`src/rtl/ram_pattern_tester_if.sv`:
```
// rtl/ram_pattern_tester_if.sv - Avalon-MM master/slave bundle for the pattern tester
interface ram_pattern_tester_if #(
    parameter int DATA_W = 32,
    parameter int ADDR_W = 22
);
    logic [ADDR_W-1:0]   avm_address;
    logic                avm_read;
    logic                avm_write;
    logic [DATA_W-1:0]   avm_writedata;
    logic [DATA_W/8-1:0] avm_byteenable;
    logic                avm_waitrequest;
    logic [DATA_W-1:0]   avm_readdata;
    logic                avm_readdatavalid;

    modport master (
        output avm_address, avm_read, avm_write, avm_writedata, avm_byteenable,
        input  avm_waitrequest, avm_readdata, avm_readdatavalid
    );

    modport slave (
        input  avm_address, avm_read, avm_write, avm_writedata, avm_byteenable,
        output avm_waitrequest, avm_readdata, avm_readdatavalid
    );
endinterface

```
`src/rtl/ram_pattern_tester.sv`:
```
// rtl/ram_pattern_tester.sv - writes an address-derived pattern over a range, reads it back pipelined and compares
module ram_pattern_tester #(
    parameter int DATA_W    = 32,
    parameter int ADDR_W    = 22,
    parameter int MAX_OUTST = 4,
    parameter int ERR_W     = 16
) (
    input  logic                 clk_clk,
    input  logic                 reset_reset_n,
    input  logic                 start,
    input  logic [1:0]           mode,
    input  logic [ADDR_W-1:0]    base_addr,
    input  logic [ADDR_W-1:0]    last_addr,
    output logic                 busy,
    output logic                 done,
    output logic                 pass,
    output logic [ERR_W-1:0]     err_count,
    output logic [ADDR_W-1:0]    first_err_addr,
    output logic [DATA_W-1:0]    first_err_data,
    ram_pattern_tester_if.master avm
);
    localparam int OW = $clog2(MAX_OUTST + 1);

    typedef enum logic [2:0] {S_IDLE, S_WRITE, S_READ, S_DRAIN, S_DONE} state_t;

    state_t            state;
    logic [1:0]        mode_q;
    logic [ADDR_W-1:0] base_q;
    logic [ADDR_W-1:0] last_q;
    logic [ADDR_W-1:0] chk_addr;
    logic [OW-1:0]     outst;

    logic              rd_acc;
    logic              wr_acc;
    logic              ret;
    logic              mismatch;
    logic              read_room;
    logic [OW-1:0]     outst_next;
    logic [ERR_W-1:0]  err_next;

    function automatic logic [DATA_W-1:0] pattern(input logic [1:0] m, input logic [ADDR_W-1:0] a);
        logic [DATA_W+ADDR_W-1:0] ext;
        logic [DATA_W-1:0]        aw;
        ext = {{DATA_W{1'b0}}, a};
        aw  = ext[DATA_W-1:0];
        case (m)
            2'd0:    pattern = aw;
            2'd1:    pattern = DATA_W'(1) << (a % ADDR_W'(DATA_W));
            2'd2:    pattern = a[0] ? {(DATA_W/8){8'h55}} : {(DATA_W/8){8'hAA}};
            default: pattern = ~aw;
        endcase
    endfunction

    // Returns with nothing outstanding are slave protocol errors and are dropped entirely.
    always_comb begin
        rd_acc     = avm.avm_read && !avm.avm_waitrequest;
        wr_acc     = avm.avm_write && !avm.avm_waitrequest;
        ret        = avm.avm_readdatavalid && (outst != '0);
        outst_next = outst + OW'(rd_acc) - OW'(ret);
        mismatch   = ret && (avm.avm_readdata != pattern(mode_q, chk_addr));
        err_next   = (mismatch && (err_count != '1)) ? err_count + ERR_W'(1) : err_count;
        read_room  = outst_next < OW'(MAX_OUTST);
    end

    assign avm.avm_byteenable = (avm.avm_read || avm.avm_write) ? '1 : '0;

    always_ff @(posedge clk_clk or negedge reset_reset_n) begin
        if (!reset_reset_n) begin
            state             <= S_IDLE;
            mode_q            <= '0;
            base_q            <= '0;
            last_q            <= '0;
            chk_addr          <= '0;
            outst             <= '0;
            busy              <= 1'b0;
            done              <= 1'b0;
            pass              <= 1'b0;
            err_count         <= '0;
            first_err_addr    <= '0;
            first_err_data    <= '0;
            avm.avm_address   <= '0;
            avm.avm_read      <= 1'b0;
            avm.avm_write     <= 1'b0;
            avm.avm_writedata <= '0;
        end else begin
            outst     <= outst_next;
            err_count <= err_next;
            if (mismatch && (err_count == '0)) begin
                first_err_addr <= chk_addr;
                first_err_data <= avm.avm_readdata;
            end
            if (ret) chk_addr <= chk_addr + ADDR_W'(1);

            case (state)
                S_IDLE, S_DONE: begin
                    if (start) begin
                        mode_q         <= mode;
                        base_q         <= base_addr;
                        last_q         <= last_addr;
                        chk_addr       <= base_addr;
                        err_count      <= '0;
                        first_err_addr <= '0;
                        first_err_data <= '0;
                        pass           <= 1'b0;
                        done           <= 1'b0;
                        if (last_addr < base_addr) begin
                            state <= S_DONE;
                            done  <= 1'b1;
                            pass  <= 1'b1;
                        end else begin
                            state             <= S_WRITE;
                            busy              <= 1'b1;
                            avm.avm_write     <= 1'b1;
                            avm.avm_address   <= base_addr;
                            avm.avm_writedata <= pattern(mode, base_addr);
                        end
                    end
                end
                S_WRITE: begin
                    if (wr_acc) begin
                        // Range end is found by compare, so an all-ones last address never wraps.
                        if (avm.avm_address == last_q) begin
                            state           <= S_READ;
                            avm.avm_write   <= 1'b0;
                            avm.avm_read    <= 1'b1;
                            avm.avm_address <= base_q;
                        end else begin
                            avm.avm_address   <= avm.avm_address + ADDR_W'(1);
                            avm.avm_writedata <= pattern(mode_q, avm.avm_address + ADDR_W'(1));
                        end
                    end
                end
                S_READ: begin
                    if (rd_acc && (avm.avm_address == last_q)) begin
                        state        <= S_DRAIN;
                        avm.avm_read <= 1'b0;
                    end else if (rd_acc) begin
                        avm.avm_address <= avm.avm_address + ADDR_W'(1);
                        avm.avm_read    <= read_room;
                    end else if (!avm.avm_read) begin
                        avm.avm_read <= read_room;
                    end
                end
                S_DRAIN: begin
                    if (outst_next == '0) begin
                        state <= S_DONE;
                        busy  <= 1'b0;
                        done  <= 1'b1;
                        pass  <= (err_next == '0);
                    end
                end
                default: state <= S_IDLE;
            endcase
        end
    end
endmodule

```
`src/flat_wrapper.sv`:
```
// flat-port wrapper written by rule: the top's interface ports become plain ports
module ram_pattern_tester_flat 
#(
    parameter int DATA_W    = 32,
    parameter int ADDR_W    = 22,
    parameter int MAX_OUTST = 4,
    parameter int ERR_W     = 16
)
  (clk_clk, reset_reset_n, start, mode, base_addr, last_addr, busy, done, pass, err_count, first_err_addr, first_err_data, avm_avm_address, avm_avm_read, avm_avm_write, avm_avm_writedata, avm_avm_byteenable, avm_avm_waitrequest, avm_avm_readdata, avm_avm_readdatavalid);
  ram_pattern_tester_if #(.DATA_W(DATA_W), .ADDR_W(ADDR_W)) avm_i ();
  input  logic clk_clk;
  input  logic reset_reset_n;
  input  logic start;
  input  logic [1:0] mode;
  input  logic [ADDR_W-1:0] base_addr;
  input  logic [ADDR_W-1:0] last_addr;
  output logic busy;
  output logic done;
  output logic pass;
  output logic [ERR_W-1:0] err_count;
  output logic [ADDR_W-1:0] first_err_addr;
  output logic [DATA_W-1:0] first_err_data;
  output wire logic [$bits(avm_i.avm_address)-1:0] avm_avm_address;
  output wire logic [$bits(avm_i.avm_read)-1:0] avm_avm_read;
  output wire logic [$bits(avm_i.avm_write)-1:0] avm_avm_write;
  output wire logic [$bits(avm_i.avm_writedata)-1:0] avm_avm_writedata;
  output wire logic [$bits(avm_i.avm_byteenable)-1:0] avm_avm_byteenable;
  input wire logic [$bits(avm_i.avm_waitrequest)-1:0] avm_avm_waitrequest;
  input wire logic [$bits(avm_i.avm_readdata)-1:0] avm_avm_readdata;
  input wire logic [$bits(avm_i.avm_readdatavalid)-1:0] avm_avm_readdatavalid;
  assign avm_avm_address = avm_i.avm_address;
  assign avm_avm_read = avm_i.avm_read;
  assign avm_avm_write = avm_i.avm_write;
  assign avm_avm_writedata = avm_i.avm_writedata;
  assign avm_avm_byteenable = avm_i.avm_byteenable;
  assign avm_i.avm_waitrequest = avm_avm_waitrequest;
  assign avm_i.avm_readdata = avm_avm_readdata;
  assign avm_i.avm_readdatavalid = avm_avm_readdatavalid;
  ram_pattern_tester #(.DATA_W(DATA_W), .ADDR_W(ADDR_W), .MAX_OUTST(MAX_OUTST), .ERR_W(ERR_W)) u_core (.clk_clk(clk_clk), .reset_reset_n(reset_reset_n), .start(start), .mode(mode), .base_addr(base_addr), .last_addr(last_addr), .busy(busy), .done(done), .pass(pass), .err_count(err_count), .first_err_addr(first_err_addr), .first_err_data(first_err_data), .avm(avm_i));
endmodule
```
`config.mk`:
```
export PLATFORM = asap7
export DESIGN_NAME = ram_pattern_tester_flat
export DESIGN_NICKNAME = d
export VERILOG_FILES = /design/src/rtl/ram_pattern_tester_if.sv /design/src/rtl/ram_pattern_tester.sv /design/src/flat_wrapper.sv
export SDC_FILE = /design/constraint.sdc
export NUM_CORES = 1
export LEC_CHECK = 0
export ABC_AREA = 1
export BUFFER_PORTS_ARGS = -buffer_cell BUFx4_ASAP7_75t_R
export CAP_MARGIN = 20
export CORE_ASPECT_RATIO = 0.8
export CORE_MARGIN = 3
export CORE_UTILIZATION = 35
export CORNER = BC
export DETAILED_ROUTE_END_ITERATION = 8
export RECOVER_POWER = 25
export SLEW_MARGIN = 20
export SYNTH_ARGS = -nofsm -noshare
export SYNTH_HDL_FRONTEND = slang
export SYNTH_SLANG_ARGS = --single-unit
```
`constraint.sdc`:
```
# times in ps, capacitances in fF
create_clock -name clk_clk -period 506 [get_ports clk_clk]
set_input_delay 75.9 -clock clk_clk [delete_from_list [all_inputs] [get_ports clk_clk]]
set_output_delay 75.9 -clock clk_clk [all_outputs]
set_load 2 [all_outputs]
```
==> run summary, run 1 <==
Finished Layout Cells - 2,445
Number of detailed-routing iterations run before antenna repair - 4
Most used cells in the layout excluding fill and tap cells - INVx1 (300), BUFx4 (214), NAND2x1 (211)
Wire length of the first global-routing pass - 10,110 um
Arrival @ worst endpoint - 513 ps
Via count of the first global-routing pass - 16.26k
Weighted congestion reported at the end of routability-driven placement - 0.6091
Fraction of final layout cells sized beyond drive strength 1 - 26.95%
Portion of the clock cycle consumed by the worst path in the final layout - 91.55%
Post-Route Skew - 8.936 ps
Nature of the critical path startpoint - flop
Wire length per cell - 2.853 um
Reg-to-reg setup timing slack - 43 ps
Unrepaired setup endpoints after global routing - false
# Max-Cap Violations - 0
Outcome - completed
CTS root buf - BUFx8
Synth Instances - 1,872
Via-per-instance ratio - 7.566
CTS HTree Levels - 1
Clock net sink count - 203
Max-slew violation count - 0
Min Clock Period, post-route - 463.3 ps
Rows - 84
Number of top-level pins - 216
Quantity of gates resized following cts - 0
Max-slew headroom - 27.05%
Final setup TNS - 0 ps
Remaining global-route overflow - 0
Cell Area, Synth - 233.4 um2
Register Area - 76.95 um2
Sequential cell area fraction in the yosys report - 32.98%
Antenna viol nets, final - 0
Maximum number of pins on one net before global-route repair - 66
Area growth syn-to-layout - 15.09%
Number of hold buffers added after cts - 0
Footprint of the multi-input gates - 131.7 um2
Crit. End Element - flop
Post-CTS Setup Inserts - 0
Worst Reg-to-Reg Cells - 16
Top fanout value on the critical path - 40
Worst-case vdd ir drop - 4565 uV
Later-pin clock latency in the skew report - 68 ps
Number of I/O port buffers - 215
Number of antenna repair diodes - 0
DRC violation count after routing - 0
Die Ht - 29.09 um
Worst Setup Path Type - flop to flop
Measured slew at the worst slew-check pin - 233.4 ps
Die X - 34.87 um
Number of instances in the placed design - 2,419
Yosys reg bits - 203
Prevailing post-synth register cell - DFFASRHQNx1
Number of filler cells placed in the layout - 3,386
DRT iter0 DRCs - 439
Count of unique library cells instantiated by Yosys - 42
Number of buffers created by CTS - 15
Required time reported for the critical path endpoint - 556 ps
Drt total wl - 6976 um
Hold Crit Class - input pin to flop
GR Util All Layers - 7.903%
Clock transition at the registers of the reported paths - 16 ps
Commonest non-fill, non-tap cell in the layout - INVx1
Leak Pwr - 144.7 nW
Warning count from the yosys run - 1
CTS tree - built
Highest attainable clock frequency - 2159 MHz
Vias after detailed routing - 18.50k
Average footprint of a synthesized cell - 0.1247 um2
Area of the die - 1014 um2
Hold violation count in the final report - 0
Area of the placeable core - 654.0 um2
Buffers from clock root to sink, at most - 3
PD cells - 18,150 nW/um2
Cell depth of the worst min-delay path - 2
Setup Viol. Count Final - 0
Half-perimeter wire length after detailed placement - 5600 um
Asr flop ratio synth - 100.0%
Final #Nets - 2,309
Initial core utilization - 35.68%
## cell families after synthesis
family | after synthesis | share of synthesized area [%]
other | 1 | 0.01874
AO/OA/AOI/OAI | 482 | 22.52
buffers and inverters | 421 | 10.58
AND/OR/NAND/NOR | 677 | 27.86
XOR/XNOR | 85 | 5.842
flip-flops | 203 | 32.98
adder cells (fa/ha/maj) | 3 | 0.1999
## metal layers
metal,global-route usage (%),up-vias,routed length (um)
M1,-,6645,-
M2,18.51,10300,2656
M3,14.58,1333,3089
M4,3.322,215,901
M5,2.241,4,329
M6,0,2,0
M7,0,-,0
## area by class of cell
class,count,share of cell area [%]
clock buffers,19,1.895
tie cells,203,3.306
clock inverters,7,0.4289
flip-flops and latches,203,28.65
multi-input cells,1247,49.06
inverters,310,5.185
repair buffers,245,9.186
well taps,211,2.291
## worst max-delay path, cell delays in order (launching register included)
cell,delay [ps]
DFFASRHQNx1,75
BUFx3,39
AOI21x1,50
INVx4,19
NAND2x1,17
AOI21x1,12
OAI21x1,12
NAND2x1,8
NAND2x1,9
NOR2x1,9
NAND2x1,11
NOR2x1,13
AOI21x1,15
BUFx3,28
AND5x2,44
BUFx6f,33
OA211x2,27
## cell usage after synthesis, types with 40 or more instances
cell type / count / area share (%)
OAI21x1: 88 / 4.4
OA21x2: 43 / 1.9
INVx1: 301 / 5.6
DFFASRHQNx1: 203 / 33
AND3x1: 70 / 2.6
NAND2x1: 212 / 7.9
BUFx2: 87 / 2.7
NOR2x1: 175 / 6.6
AOI21x1: 52 / 2.6
NAND3x1: 40 / 2.7
AND2x2: 82 / 3.1
OA211x2: 78 / 3.9
AO21x1: 157 / 5.9
XOR2x2: 66 / 4.5
## power breakdown
| part | switching (mW) | internal, mW | total [mW] | leakage (nW) |
|---|---|---|---|---|
| Combinational | 1.71 | 1.43 | 3.13 | 117 |
| Sequential | 0.248 | 0.950 | 1.20 | 22.6 |
| Clock | 0.249 | 0.292 | 0.541 | 5.60 |
| Total | 2.20 | 2.67 | 4.87 | 145 |
## path summary, 6_finish.rpt
check / from / to
setup / recovery: u_core.mode_q[1] / u_core.first_err_addr[12]
min in group asynchronous: reset_reset_n / u_core.err_count[0]
setup reg to reg: u_core.mode_q[1] / u_core.first_err_addr[12]
max in group asynchronous: reset_reset_n / u_core.avm.avm_writedata[5]
hold reg to reg: u_core.done / u_core.done
hold / removal: last_addr[21] / u_core.last_q[21]
## registers in the layout, indices dropped and copies added (netlist names)
register	flops
u_core.avm.avm_address	22
u_core.avm.avm_read	1
u_core.avm.avm_write	1
u_core.avm.avm_writedata	32
u_core.base_q	22
u_core.busy	1
u_core.chk_addr	22
u_core.done	1
u_core.err_count	16
u_core.first_err_addr	22
u_core.first_err_data	32
u_core.last_q	22
u_core.mode_q	2
u_core.outst	3
u_core.pass	1
u_core.state	3
## through the flow
step	hold WS (ps)	util, %	power (mW)	setup slack [ps]	cell area, um2
after floorplan	36.99	-	3.750	152.1	242.2
after detailed placement	39.80	40.12	4.336	57.04	262.4
after global placement	38.55	40.12	4.325	59.34	262.4
after CTS	20.98	41.08	4.881	54.13	268.6
final	26.07	41.06	4.873	42.74	268.6
after global routing	23.01	41.06	5.051	27.26	268.6
(Power assumes the default switching activity.)
==> run 2, diff against run 1 <==
- CAP_MARGIN: 20 -> 25
- RECOVER_POWER: 25 -> 100
- SKIP_CTS_REPAIR_TIMING: unset -> 1
==> run 2 against run 1 <==
  * Hold slack gained 0.41 ps
  * Via count shrank 0.17%
  * Worst setup slack lost 16 ps
  * Clock power is essentially flat
  * Critical path depth shrank 7
  * Clock skew shrank 0.36 ps
  * Global-route usage is the same
  * Sequential power is essentially flat
  * Critical endpoint is now u_core.avm.avm_writedata[3]
==> run summary, run 2 (same netlist as run 1, synthesis figures left out) <==
Number of top-level pins - 216 (unchanged)
Crit-path cells - XNOR2x2, OA21x2, AND5x1, AND3x1, AND2x2, INVx1, NAND2x1, BUFx2, OA21x2
Final setup TNS - 0 ps (unchanged)
Most used cells in the layout excluding fill and tap cells - INVx1 (302), BUFx4 (214), NAND2x1 (212)
Worst Path Buf+Inv - 2 (-2)
Maximum number of pins on one net before global-route repair - 66 (unchanged)
Detailed-routing wirelength on M2 - 2659 um (+0.11%)
Unrepaired setup endpoints after global routing - false
Worst path top cell family by delay - simple AND/OR/NAND/NOR gates
Regs by FF count - u_core.avm.avm_writedata: 32 flops, u_core.first_err_data: 32 flops
Worst Reg-to-Reg Cells - 9 (-7)
GR Util All Layers - 7.903% (unchanged)
Rows - 84 (unchanged)
Outcome - completed
Required time reported for the critical path endpoint - 558 ps (+2 ps)
Min Clock Period, post-route - 479.3 ps (+16.08 ps)
Number of instances in the placed design - 2,419 (unchanged)
Max-slew headroom - 10.80% (-16 points)
Portion of total power attributed to the clock network - 11.1% (about the same)
Buffers from clock root to sink, at most - 3 (unchanged)
Setup Viol. Count Final - 0 (unchanged)
Portion of the clock cycle consumed by the worst path in the final layout - 94.73% (+3.2 points)
Vias after detailed routing - 18.47k (-0.17%)
Later-pin clock latency in the skew report - 68 ps (about the same)
Via count of the first global-routing pass - 16.26k (unchanged)
Leak Pwr - 144.0 nW (-0.50%)
Clock transition at the registers of the reported paths - 15 ps (about the same)
Arrival @ worst endpoint - 531 ps (+18 ps)
Number of buffers created by CTS - 15 (unchanged)
Power share of the combinational group - 64.3% (about the same)
Library cell appearing most often on the critical path - OA21x2
Weighted congestion reported at the end of routability-driven placement - 0.6091 (unchanged)
DRT iter0 DRCs - 498 (+13%)
Hold violation count in the final report - 0 (unchanged)
Finished Layout Cells - 2,445 (unchanged)
Fraction of final layout cells sized beyond drive strength 1 - 26.72% (-0.22 points)
Half-perimeter wire length after detailed placement - 5600 um (unchanged)
Library cell contributing the largest single delay on the critical path - DFFASRHQNx1
Routed length on M3 - 3087 um (about the same)
Area growth syn-to-layout - 14.87%
Routed wire length on M4 - 897 um (-0.44%)
Commonest non-fill, non-tap cell in the layout - INVx1
Net Sw Power - 2.199 mW (-0.20%)
Area of the die - 1014 um2 (unchanged)
Remaining global-route overflow - 0 (unchanged)
Number of I/O port buffers - 215 (unchanged)
CTS HTree Levels - 1 (unchanged)
Clock net sink count - 203 (unchanged)
# Max-Cap Violations - 0 (unchanged)
Number of antenna repair diodes - 0 (unchanged)
Nature of the critical path startpoint - flop
Die Ht - 29.09 um (unchanged)
Capture instance of the worst register-to-register path - u_core.avm.avm_writedata[3]
Fraction of power consumed by sequential logic - 24.6% (about the same)
Drt total wl - 6979 um (about the same)
Worst setup path end - u_core.avm.avm_writedata[3]
Cell Area, Placed - 262.4 um2 (unchanged)
DRC violation count after routing - 0 (unchanged)
Wire length per cell - 2.854 um (about the same)
Largest incremental delay on the critical path - 83 ps (+8 ps)
Die X - 34.87 um (unchanged)
Number of logic stages on the critical path including buffering - 9 (-7)
Worst Hold Margin - 26.49 ps (+0.4143 ps)
Initial core utilization - 35.68% (unchanged)
Wire length of the first global-routing pass - 10,110 um (unchanged)
CTS root buf - BUFx8
Total power after layout - 4.869 mW (about the same)
Via-per-instance ratio - 7.553 (-0.17%)
Final #Nets - 2,309 (unchanged)
Post-Route Skew - 8.579 ps (-0.3566 ps)
Area of the placeable core - 654.0 um2 (unchanged)
Hold Crit Class - input pin to flop
CTS tree - built
PD cells - 18,170 nW/um2 (+0.11%)
Share of total power consumed by net switching - 45.16% (-0.055 points)
Worst setup path startpoint - u_core.avm.avm_address[0]
Worst Setup Path Type - flop to flop
Measured slew at the worst slew-check pin - 285.4 ps (+51.99 ps)
Antenna viol nets, final - 0 (unchanged)
Top fanout value on the critical path - 34 (-15%)
Highest attainable clock frequency - 2086 MHz (-3.4%)
Cell internal power dissipation - 2.670 mW (about the same)
Reg-to-reg setup timing slack - 27 ps (-16 ps)
Number of detailed-routing iterations run before antenna repair - 4 (unchanged)
Post-route design area - 268.1 um2 (-0.19%)
Worst-case vdd ir drop - 4540 uV (-0.55%)
Max-slew violation count - 0 (unchanged)
Reg-to-Reg Start - u_core.avm.avm_address[0]
Crit. End Element - flop
## run 2: cell types whose count changed in the layout (fill, tap and decap cells not counted)
cell | before | now
INVx1 | 300 | 302
NAND2x2 | 6 | 5
BUFx6f | 3 | 1
BUFx2 | 5 | 18
BUFx3 | 24 | 13
INVx2 | 4 | 2
NOR2x2 | 7 | 5
NOR2x1 | 175 | 177
NAND2x1 | 211 | 212
## run 2: how the worst min path moves through the flow
stage	startpoint	endpoint	slack, ps	cells after the start
floorplan	u_core.done	u_core.done	37	1
global placement	u_core.done	u_core.done	39	1
detailed placement	u_core.done	u_core.done	40	1
global route	last_addr[13]	u_core.last_q[13]	23	2
CTS	reset_reset_n	u_core.err_count[0]	21	1
finish	last_addr[21]	u_core.last_q[21]	26	2
## run 2: through the flow
stage / setup WS (ps) / utilization [%]
2_1_floorplan: 152.1 / -
3_3_place_gp: 59.34 / 40.12
3_5_place_dp: 57.04 / 40.12
4_1_cts: 54.13 / 41.08
5_1_grt: 14.68 / 40.99
6_report: 26.66 / 40.99
## run 2: power groups by stage
stage | Clock (mW) | Sequential [mW] | Combinational (mW)
5_1_grt | 0.567 | 1.21 | 3.27
2_1_floorplan | 0 | 1.12 | 2.63
3_5_place_dp | 0 | 1.21 | 3.13
6_report | 0.541 | 1.20 | 3.13
3_3_place_gp | 0 | 1.21 | 3.12
4_1_cts | 0.547 | 1.20 | 3.14
## run 2: metal layers
metal	track usage (%)	vias to the layer above	part of all wire [%]
M3	14.58	1358	44
M2	18.51	10230	38
M7	0	-	0
M1	-	6645	-
M4	3.322	228	13
M5	2.241	6	4.8
M6	0	2	0
## run 2: area by class of cell
class | instances | area (um2)
well taps | 211 | 6.153
flip-flops and latches | 203 | 76.95
tie cells | 203 | 8.879
inverters | 310 | 13.89
fillers | 3390 | 385.9
clock inverters | 7 | 1.152
multi-input cells | 1247 | 131.6
clock buffers | 19 | 5.088
repair buffers | 245 | 24.36
## run 2: worst register-to-register path: stages (launching register included)
cell and delay [ps]:
DFFASRHQNx1 83, XNOR2x2 37, OA21x2 16, AND5x1 32
AND3x1 38, AND2x2 41, INVx1 27, NAND2x1 65
BUFx2 88, OA21x2 39
==> run 3, diff against run 2 <==
- CORE_UTILIZATION: 35 -> 60
- PLACE_DENSITY: unset -> 0.83
- SKIP_CTS_REPAIR_TIMING: 1 -> unset
==> run 3 against run 2 <==
  * Clock skew is 2.2 ps lower
  * Sequential cell count stayed put
  * Routed wire length is 9.4% lower
  * Sequential share of layout area is 0.48 points higher
  * Register-to-register slack better by 2 ps
  * Die area is 35% lower
  * Combinational power hardly changed
  * Total power is 2.0% lower
  * Critical path type unchanged
==> run summary, run 3 (same netlist as run 1, synthesis figures left out) <==
Outcome - completed
Number of instances in the placed design - 2,333 (-3.6%)
Leak Pwr - 142.4 nW (-1.1%)
GR Util All Layers - 11.09% (+3.2 points)
Max-slew headroom - 1.748% (-9.1 points)
Worst Setup Path Type - flop to flop
Initial core utilization - 61.44% (+26 points)
Number of filler cells placed in the layout - 2,107 (-38%)
Hold violation count in the final report - 0 (unchanged)
Most used cells in the layout excluding fill and tap cells - INVx1 (301), BUFx4 (214), NAND2x1 (212)
Top fanout value on the critical path - 61 (+79%)
Weighted congestion reported at the end of routability-driven placement - 0.6232 (+2.3%)
Required time reported for the critical path endpoint - 561 ps (+3 ps)
Buffers from clock root to sink, at most - 3 (unchanged)
# Max-Cap Violations - 0 (unchanged)
Worst-case vdd ir drop - 8222 uV (+81%)
PD cells - 18,100 nW/um2 (-0.36%)
DRT iter0 DRCs - 570 (+14%)
Highest attainable clock frequency - 2095 MHz (+0.41%)
CTS root buf - BUFx8
Min-delay src - last_addr[8]
Drt total wl - 6323 um (-9.4%)
Number of I/O port buffers - 215 (unchanged)
Nature of the critical path startpoint - flop
Number of buffers created by CTS - 13 (-2)
Via-per-instance ratio - 7.826 (+3.6%)
Number of hold buffers added after cts - 0
Crit-path cells - XNOR2x2, OA21x2, AND5x1, AND3x1, AND2x2, INVx1, NAND2x1, BUFx2, NOR2x1, AO21x1
Via count of the first global-routing pass - 16.09k (-1.1%)
Half-perimeter wire length after detailed placement - 5097 um (-9.0%)
Measured slew at the worst slew-check pin - 314.4 ps (+28.97 ps)
Setup Viol. Count Final - 0 (unchanged)
Number of antenna repair diodes - 0 (unchanged)
Antenna viol nets, final - 0 (unchanged)
Clock net sink count - 203 (unchanged)
Final setup TNS - 0 ps (unchanged)
Fraction of final layout cells sized beyond drive strength 1 - 26.46% (-0.26 points)
Worst path top cell family by delay - simple AND/OR/NAND/NOR gates
Later-pin clock latency in the skew report - 64 ps (-4 ps)
Number of detailed-routing iterations run before antenna repair - 6 (+2)
Regs by FF count - u_core.avm.avm_writedata: 32 flops, u_core.first_err_data: 32 flops
Min Clock Period, post-route - 477.4 ps (-1.980 ps)
Crit. End Element - flop
Vias after detailed routing - 18.42k (-0.25%)
Final Core Density - 69.43% (+28 points)
Detailed-routing wirelength on M2 - 2073 um (-22%)
Library cell contributing the largest single delay on the critical path - DFFASRHQNx1
Rows - 64 (-24%)
Worst Reg-to-Reg Cells - 10 (+1)
Quantity of gates resized following cts - 0
DRC violation count after routing - 0 (unchanged)
Post-CTS Setup Inserts - 0
Area growth syn-to-layout - 13.00%
Unrepaired setup endpoints after global routing - false
Hold Crit Class - input pin to flop
Wire length of the first global-routing pass - 9411 um (-6.9%)
Maximum number of pins on one net before global-route repair - 81 (+23%)
CTS HTree Levels - 1 (unchanged)
Cell depth of the worst min-delay path - 2 (unchanged)
Die X - 28.05 um (-20%)
Area of the die - 663.0 um2 (-35%)
CTS tree - built
Total power after layout - 4.773 mW (-2.0%)
Hold Path Sink - u_core.last_q[8]
Routed length on M3 - 2745 um (-11%)
Commonest non-fill, non-tap cell in the layout - INVx1
Area of the placeable core - 379.8 um2 (-42%)
Number of top-level pins - 216 (unchanged)
Routed wire length on M4 - 1224 um (+36%)
Arrival @ worst endpoint - 532 ps (about the same)
Final #Nets - 2,304 (-0.22%)
Clock transition at the registers of the reported paths - 17 ps (about the same)
Finished Layout Cells - 2,354 (-3.7%)
Max-slew violation count - 0 (unchanged)
Reg-to-Reg Start - u_core.avm.avm_address[0]
Portion of the clock cycle consumed by the worst path in the final layout - 94.34% (-0.39 points)
Remaining global-route overflow - 0 (unchanged)
Reg-to-reg setup timing slack - 29 ps (+2 ps)
Worst Path Buf+Inv - 2 (unchanged)
Post-Route Skew - 6.395 ps (-2.184 ps)
Capture instance of the worst register-to-register path - u_core.avm.avm_writedata[1]
Largest incremental delay on the critical path - 83 ps (about the same)
Die Ht - 23.64 um (-19%)
Wire length per cell - 2.686 um (-5.9%)
run 3: cell count changes in the layout (fill, tap and decap cells not counted), sizes merged:
cell,change
BUF,-3
CKINVDC,-2
INV,-3
run 3: power breakdown:
part           switching, mW  total, mW  internal [mW]  leakage, nW
registers              0.240       1.19          0.950         22.6
logic                   1.69       3.12           1.43          115
clock network          0.218      0.460          0.242         4.44
run 3: cell type report:
| class | instances | area, um2 | share of cell area, % |
|---|---|---|---|
| clock buffers | 19 | 4.432 | 1.681 |
| clock inverters | 2 | 0.2041 | 0.07741 |
| inverters | 310 | 13.91 | 5.275 |
| multi-input cells | 1247 | 131.6 | 49.89 |
| flip-flops and latches | 203 | 76.95 | 29.18 |
| well taps | 128 | 3.732 | 1.416 |
| tie cells | 203 | 8.879 | 3.367 |
| repair buffers | 242 | 24.01 | 9.107 |
run 3: per-layer routing:
layer	up-vias	share of wire, %	GRT usage [%]
M4	202	19	5.983
M5	4	4.4	2.738
M3	1761	43	20.05
M1	6632	-	-
M2	9823	33	25.69
M6	0	0.047	0
M7	-	0	0
run 3: worst max-delay path by stage:
stage / from / cells past startpoint / end / slack, ps
final: u_core.avm.avm_address[0] / 10 / u_core.avm.avm_writedata[1] / 29
after global routing: u_core.mode_q[0] / 21 / u_core.pass / 20
after detailed placement: u_core.mode_q[0] / 21 / u_core.pass / 54
after CTS: u_core.mode_q[0] / 21 / u_core.pass / 49
after floorplan: u_core.chk_addr[0] / 18 / u_core.first_err_data[25] / 152
after global placement: u_core.mode_q[0] / 21 / u_core.pass / 63
run 3: per-stage QoR:
step / instance area, um2 / worst slack [ps] / hold slack [ps]
after CTS: 264.3 / 49.18 / 28.71
after detailed placement: 259.7 / 53.90 / 38.88
final: 263.7 / 28.64 / 30.16
after floorplan: 242.2 / 152.1 / 36.99
after global placement: 259.7 / 62.55 / 38.18
after global routing: 263.7 / 19.61 / 27.76
